**config.mk**
```make
export PLATFORM = asap7
export DESIGN_NAME = alu_cmd_sequencer
export DESIGN_NICKNAME = d
export VERILOG_FILES = /design/src/rtl/alu_cmd_sequencer.sv
export SDC_FILE = /design/constraint.sdc
export NUM_CORES = 1
export LEC_CHECK = 0
export BUFFER_PORTS_ARGS = -buffer_cell BUFx2_ASAP7_75t_R
export CAP_MARGIN = 5
export CELL_PAD_IN_SITES_DETAIL_PLACEMENT = 1
export CELL_PAD_IN_SITES_GLOBAL_PLACEMENT = 2
export CORE_UTILIZATION = 37
export CORNER = TC
export DETAILED_ROUTE_END_ITERATION = 12
export PLACE_DENSITY_LB_ADDON = 0.1
export SKIP_CTS_REPAIR_TIMING = 1
export SYNTH_ARGS = -nofsm -noshare
export SYNTH_HDL_FRONTEND = slang
export SYNTH_SLANG_ARGS = --single-unit
```
**constraint.sdc**
```tcl
# times in ps, capacitances in fF
create_clock -name i_clk -period 580 [get_ports i_clk]
set_clock_uncertainty 15 [all_clocks]
set_input_delay 87 -clock i_clk [delete_from_list [all_inputs] [get_ports i_clk]]
set_output_delay 87 -clock i_clk [all_outputs]
set_load 3 [all_outputs]
```
**src/rtl/alu_cmd_sequencer.sv**
```systemverilog
// alu_cmd_sequencer
// Command front-end for a registered-output ALU. Host commands {func, A, B} are buffered
// in a small FIFO and issued one at a time. The result of the unit selected by func[3:2]
// is captured and returned on a valid/ready response port.
// Ports:
//   i_clk, i_rst                    clock (rising edge), asynchronous active-high reset
//   i_cmd_valid/o_cmd_ready         command handshake; i_cmd_func/i_cmd_a/i_cmd_b payload
//   o_alu_func/o_alu_a/o_alu_b      registered operands driven to the ALU
//   i_alu_*_out, i_alu_carry,
//   i_alu_*_flag                    ALU unit results and flags
//   o_rsp_valid/i_rsp_ready         response handshake
//   o_rsp_data/unit/carry/err       captured result, producing unit, carry, flag-low error
//   o_busy                          sequencer active or commands queued
module alu_cmd_sequencer #(
   parameter int unsigned A_WIDTH    = 16,
   parameter int unsigned B_WIDTH    = 16,
   parameter int unsigned FIFO_DEPTH = 4
) (
   input  logic                       i_clk,
   input  logic                       i_rst,
   input  logic                       i_cmd_valid,
   output logic                       o_cmd_ready,
   input  logic [3:0]                 i_cmd_func,
   input  logic [A_WIDTH-1:0]         i_cmd_a,
   input  logic [B_WIDTH-1:0]         i_cmd_b,
   output logic [3:0]                 o_alu_func,
   output logic [A_WIDTH-1:0]         o_alu_a,
   output logic [B_WIDTH-1:0]         o_alu_b,
   input  logic [A_WIDTH+B_WIDTH-1:0] i_alu_arith_out,
   input  logic [A_WIDTH+B_WIDTH-1:0] i_alu_logic_out,
   input  logic [A_WIDTH+B_WIDTH-1:0] i_alu_cmp_out,
   input  logic [A_WIDTH+B_WIDTH-1:0] i_alu_shift_out,
   input  logic                       i_alu_carry,
   input  logic                       i_alu_arith_flag,
   input  logic                       i_alu_logic_flag,
   input  logic                       i_alu_cmp_flag,
   input  logic                       i_alu_shift_flag,
   output logic                       o_rsp_valid,
   input  logic                       i_rsp_ready,
   output logic [A_WIDTH+B_WIDTH-1:0] o_rsp_data,
   output logic [1:0]                 o_rsp_unit,
   output logic                       o_rsp_carry,
   output logic                       o_rsp_err,
   output logic                       o_busy
);

   localparam int unsigned RW    = A_WIDTH + B_WIDTH;
   localparam int unsigned PTR_W = $clog2(FIFO_DEPTH);
   localparam int unsigned CNT_W = PTR_W + 1;
   localparam int unsigned CMD_W = 4 + RW;

   typedef enum logic [1:0] {StIdle, StExec, StCapt, StResp} state_e;

   state_e             r_state;
   logic [CMD_W-1:0]   r_mem [FIFO_DEPTH];
   logic [PTR_W-1:0]   r_wr_ptr;
   logic [PTR_W-1:0]   r_rd_ptr;
   logic [CNT_W-1:0]   r_count;
   logic [3:0]         r_alu_func;
   logic [A_WIDTH-1:0] r_alu_a;
   logic [B_WIDTH-1:0] r_alu_b;
   logic               r_rsp_valid;
   logic [RW-1:0]      r_rsp_data;
   logic [1:0]         r_rsp_unit;
   logic               r_rsp_carry;
   logic               r_rsp_err;

   logic               w_full;
   logic               w_empty;
   logic               w_push;
   logic               w_pop;
   logic [CMD_W-1:0]   w_head;
   logic [RW-1:0]      w_sel_data;
   logic               w_sel_flag;
   logic               w_sel_carry;

   assign w_full  = (r_count == CNT_W'(FIFO_DEPTH));
   assign w_empty = (r_count == '0);
   // Ready comes from the registered count only; held low while reset is asserted.
   assign o_cmd_ready = ~w_full & ~i_rst;
   assign w_push      = i_cmd_valid & o_cmd_ready;
   assign w_pop       = ~w_empty &
                        ((r_state == StIdle) | ((r_state == StResp) & i_rsp_ready));
   assign w_head      = r_mem[r_rd_ptr];

   // Storage needs no reset: the count alone decides which entries are live.
   always_ff @(posedge i_clk) begin
      if (w_push) begin
         r_mem[r_wr_ptr] <= {i_cmd_func, i_cmd_a, i_cmd_b};
      end
   end

   always_ff @(posedge i_clk or posedge i_rst) begin
      if (i_rst) begin
         r_wr_ptr <= '0;
         r_rd_ptr <= '0;
         r_count  <= '0;
      end else begin
         if (w_push) r_wr_ptr <= r_wr_ptr + PTR_W'(1);
         if (w_pop)  r_rd_ptr <= r_rd_ptr + PTR_W'(1);
         r_count <= r_count + CNT_W'(w_push) - CNT_W'(w_pop);
      end
   end

   // Result selection by the unit field of the command currently at the ALU.
   always_comb begin
      w_sel_data = i_alu_arith_out;
      w_sel_flag = i_alu_arith_flag;
      unique case (r_alu_func[3:2])
         2'b00: begin w_sel_data = i_alu_arith_out; w_sel_flag = i_alu_arith_flag; end
         2'b01: begin w_sel_data = i_alu_logic_out; w_sel_flag = i_alu_logic_flag; end
         2'b10: begin w_sel_data = i_alu_cmp_out;   w_sel_flag = i_alu_cmp_flag;   end
         2'b11: begin w_sel_data = i_alu_shift_out; w_sel_flag = i_alu_shift_flag; end
      endcase
   end

   assign w_sel_carry = (r_alu_func[3:2] == 2'b00) ? i_alu_carry : 1'b0;

   always_ff @(posedge i_clk or posedge i_rst) begin
      if (i_rst) begin
         r_state     <= StIdle;
         r_alu_func  <= '0;
         r_alu_a     <= '0;
         r_alu_b     <= '0;
         r_rsp_valid <= 1'b0;
         r_rsp_data  <= '0;
         r_rsp_unit  <= '0;
         r_rsp_carry <= 1'b0;
         r_rsp_err   <= 1'b0;
      end else begin
         unique case (r_state)
            StIdle: begin
               if (w_pop) begin
                  r_alu_func <= w_head[CMD_W-1 -: 4];
                  r_alu_a    <= w_head[RW-1 -: A_WIDTH];
                  r_alu_b    <= w_head[B_WIDTH-1:0];
                  r_state    <= StExec;
               end
            end
            // ALU registers its outputs at the end of this cycle.
            StExec: r_state <= StCapt;
            StCapt: begin
               r_rsp_data  <= w_sel_data;
               r_rsp_unit  <= r_alu_func[3:2];
               r_rsp_carry <= w_sel_carry;
               r_rsp_err   <= ~w_sel_flag;
               r_rsp_valid <= 1'b1;
               r_state     <= StResp;
            end
            StResp: begin
               if (i_rsp_ready) begin
                  r_rsp_valid <= 1'b0;
                  if (w_pop) begin
                     r_alu_func <= w_head[CMD_W-1 -: 4];
                     r_alu_a    <= w_head[RW-1 -: A_WIDTH];
                     r_alu_b    <= w_head[B_WIDTH-1:0];
                     r_state    <= StExec;
                  end else begin
                     r_state <= StIdle;
                  end
               end
            end
         endcase
      end
   end

   assign o_alu_func  = r_alu_func;
   assign o_alu_a     = r_alu_a;
   assign o_alu_b     = r_alu_b;
   assign o_rsp_valid = r_rsp_valid;
   assign o_rsp_data  = r_rsp_data;
   assign o_rsp_unit  = r_rsp_unit;
   assign o_rsp_carry = r_rsp_carry;
   assign o_rsp_err   = r_rsp_err;
   assign o_busy      = (r_state != StIdle) | ~w_empty;

endmodule

```
Word level (Yosys, flattened, before mapping) --
Memory sizes are Yosys's and may differ from the RTL's. Cells that the tools add are included.
Storage, ports and cells: register bits 82, RAM bits 144, bits of input ports 173, output and inout bits 75, logic and storage cells 65, memories kept 1
Operators by class: add/subtract/negate cells 4, equality and inequality tests 9, muxes and demuxes 20, bitwise logic cells 10, reductions and logical operators 9
Memories:
- r_mem | depth 4, width 36, read ports 1, clocked after memory_dff 0, write ports 1, RTL line 55 | logic [CMD_W-1:0] r_mem [FIFO_DEPTH];
Operators with widths (count):
- 32-bit case mux with 4 select lines | 1
- 16-bit 2-to-1 mux | 4
- 16-bit case mux with 2 select lines | 2
- 2-bit equality test, second input constant | 4
- 4-bit 2-to-1 mux | 2
- 2-bit case mux with 4 select lines | 1
- 4-bit case mux with 2 select lines | 1
- 2-bit AND reduction | 3
- 2-bit nonzero test | 3
- 1-bit 2-to-1 mux | 5
- 2-bit by 1-bit adder with 2-bit output, second input constant | 2
- 1-bit AND | 4
- 2-bit by 1-bit equality test with 1-bit output, second input constant | 2
- 2-bit zero test | 2
- 2-bit 2-to-1 mux | 2
- 2-bit inequality test, second input constant | 2
- 1-bit inverter | 4
- 1-bit case mux with 4 select lines | 1
- 3-bit by 1-bit adder with 3-bit output | 1
- 3-bit equality test, second input constant | 1
- 3-bit zero test | 1
- 3-bit by 1-bit subtractor with 3-bit output | 1
- 1-bit OR | 2
- 1-bit case mux with 2 select lines | 1

Longest topological paths before layout --
word-level depth 7, gate-level depth with buffers 9, mapped depth without buffers 8

Least setup slack after synthesis --
OpenSTA, ideal clock, no wires.
path kind in2reg, start input i_rst, end register r_count[2], setup time 19.0 ps, arrival 463.0 ps, data required time 546.0 ps, slack 83.1 ps, stages 9, path buffers 1, path through INVx2 OA211x2 BUFx6f INVx1 XNOR2x1 NOR2x1 FAx1 XNOR2x2 XNOR2x2
On the way: word-level cells in the longest chain between the ends 5
Ends and longest elaborated chain:
- start, declared | RTL line 20 | input logic i_rst,
- 1-bit inverter | RTL line 80 | assign o_cmd_ready = ~w_full & ~i_rst;
- 1-bit AND | RTL line 80
- 1-bit AND | RTL line 81 | assign w_push = i_cmd_valid & o_cmd_ready;
- 3-bit by 1-bit adder with 3-bit output | RTL line 101 | r_count <= r_count + CNT_W'(w_push) - CNT_W'(w_pop);
- 3-bit by 1-bit subtractor with 3-bit output | RTL line 101
- end signal, assigned | RTL line 101
- end, declared | RTL line 58 | logic [CNT_W-1:0] r_count;
Every way passes these cells. A chain may end at the register's enable or synchronous reset.

Final worst setup path --
start register r_alu_func[2], in the netlist o_alu_func[2], end output o_alu_func[2]
RTL lines:
- start, declared | RTL line 59 | logic [3:0] r_alu_func;
- start signal, assigned | RTL line 134 | r_alu_func <= w_head[CMD_W-1 -: 4];
- start signal, assigned | RTL line 154 | r_alu_func <= w_head[CMD_W-1 -: 4];
- end, declared | RTL line 26 | output logic [3:0] o_alu_func,
No word-level cell between the ends.

==> metrics.txt <==
status=completed; CP startpoint=o_alu_func[2]; diodes inserted=0; vias in the first global route=10402; fin crit share=73.3%; sequential area share after synthesis=45.5%; largest net degree at the start of global routing=86; adder-cell area share of the yosys netlist=0.127%; Critical Path Start Type=register; Via Count=11308; reg-to-reg startpoint=r_count[1]; gr usage total=8.51%; Peak VDD IR=3.39 mV; Die X=22.8 um; largest family of logic cells by synthesized area=compound AO/OA/AOI/OAI gates; Worst Path Required=478 ps; final hold slack=5.21 ps; pwr/cell area=14600 mW/mm^2; Slew HR=23.1%; antenna viol nets, final=0; # IOs=248; Finished Cell Area=189 um^2; CP peak stage delay=112 ps; xor/xnor share of the synthesized area=0.708%; Critical Path Slowest Stage Cell=DFFASRHQNx1; M3 routed WL=1590 um; Yosys cell types=28; via/cell ratio=6.72; Fill cells=2813; CTS tree=built; die area=521 um^2; synth top area cells=DFFHQNx1 (26%), DFFASRHQNx1 (19%), NOR2x1 (8.1%); Hold/Removal Path Class=in2async; post-route DRC violation count=0; worst slew pin tran=246 ps; post-DR wirelength/cell=2.25 um; DP Wirelength=2530 um; worst-path cell chain=INVx2 -> BUFx2; clk sinks=226; # setup viols final=0; Starting Density=37.6%; Crit Path Category=reg2out; Fin Setup TNS=0 ps; FF+latch count, synth=226; row count=76; H-Tree Level Count=1; most frequent cell after synthesis=INVx1; global-route wire length before repair=5800 um; RSZ-0062 raised after global routing=no; Die H=22.8 um; minimum clock period=425 ps; leak pwr=142 nW; drt pass-1 iters=3; GR Overflow Total=0; Yosys warnings=1; max-cap viol count=0; RePlAce Congestion=0.525; syn avg cell area=0.136 um^2; Syn-to-layout area delta=17.4%; final-stage net count=1682; root buffer cell=BUFx4; wl on M2=1760 um; final worst-path setup slack=155 ps; top post-synthesis cells by count=INVx1 (155), NOR2x1 (148), DFFHQNx1 (144); worst path arrival time=323 ps; simple-gate share of the synthesized area=18.7%; Main synth FF type=DFFHQNx1; post-synth top area cell=DFFHQNx1; Placed Area=178 um^2; compound-gate portion of the synthesized area=24.3%; DRT Wirelength=3780 um; critical-path maximum fanout=19; Syn Std Cell Area=161 um^2; Clk Latency, worst-skew pair=101 ps; Placement Setup Slack=145 ps; FMAX=2350 MHz; M4 routed WL=320 um; Worst-path clk slew=16 ps; Num CTS Buffers=28; Max Slew Vio Count=0; Post-Syn Instances=1183; final hold viol count=0; core area=427 um^2; Clock Path Buffers=3; number of buffers added on ports=247; 1st-iter DRT viols=237; Design Power=0.00275 W; share of layout cells above drive strength 1=45.9%; Worst Setup End Kind=primary output; ys async rst share=36.3%; Yosys top cell area share=26.2%
-- routing by layer --
metal / vias up / part of all wire [%] / track usage [%]
M7: - / 0 / 0
M6: 0 / 0 / 0
M5: 0 / 2.9 / 2.10
M4: 130 / 8.5 / 2.70
M3: 511 / 42 / 15.1
M2: 6199 / 46 / 22.0
M1: 4468 / - / -
-- worst max-delay path: cells and delay by family, from the launching register on --
kind,cells,cell delay [ps]
buf+inv,2,105
flops,1,112
-- power breakdown --
part           switching, W  internal [W]
Clock              0.000164      0.000233
Combinational      0.000612      0.000716
Sequential         0.000154      0.000874
-- kinds of logic (layout without fill, tap and decap cells) --
kind of cell | after synthesis | count (layout)
simple gates | 343 | 343
compound gates | 361 | 361
flops | 226 | 226
xor+xnor | 7 | 7
fa+ha+maj | 1 | 1
other cells | 1 | 82
buf+inv | 244 | 510
-- sequential cells by signal (all words and copies together) (netlist names) --
| signal | flops |
|---|---|
| o_rsp_unit | 2 |
| o_rsp_err | 1 |
| r_rd_ptr | 2 |
| o_alu_b | 16 |
| o_rsp_data | 32 |
| r_state | 2 |
| o_alu_a | 16 |
| r_wr_ptr | 2 |
| r_count | 3 |
| o_rsp_valid | 1 |
| o_rsp_carry | 1 |
| r_mem | 144 |
| o_alu_func | 4 |
-- worst paths after layout --
| path | to | slack (ps) | cells after the start |
|---|---|---|---|
| max in group asynchronous | o_alu_a[8] | 403 | 4 |
| min | o_rsp_data[26] | 5 | 3 |
| min in group i_clk | o_rsp_valid | 15 | 4 |
| max reg2reg | r_mem[1][20] | 193 | 6 |
| min reg2reg | o_rsp_valid | 53 | 2 |
| max | o_alu_func[2] | 155 | 2 |
-- stage by stage --
step                util [%]  instances
global placement        41.8       1591
floorplan                  -       1264
detailed placement      41.8       1591
CTS                     43.5       1643
finish                  44.2       1682
global route            44.2       1682
-- layout make-up --
class / instances / area, um^2 / area share, %
Inverter: 157 / 6.91 / 3.67
Clock buffer: 52 / 7.44 / 3.94
Timing Repair Buffer: 301 / 22.6 / 12.0
Sequential cell: 226 / 73.1 / 38.8
Tie cell: 82 / 3.59 / 1.90
Multi-Input combinational cell: 712 / 70.4 / 37.4
Tap cell: 152 / 4.43 / 2.35
-- cells in the final DEF, fill, tap and decap left out, drive strengths merged --
cell	synthesis	final
AND3	7	7
OA21	41	41
NOR2	149	149
OR2	1	1
AO222	32	32
XNOR2	6	6
AOI22	1	1
DFFHQN	144	144
AND2	70	70
BUF	87	353
OR3	39	39
OA222	1	1
INV	157	157
DFFASRHQN	82	82
TIEHI	1	82
NAND2	77	77
XOR2	1	1
FA	1	1
AO21	213	213
OA211	73	73
(Power assumes the default switching activity.)
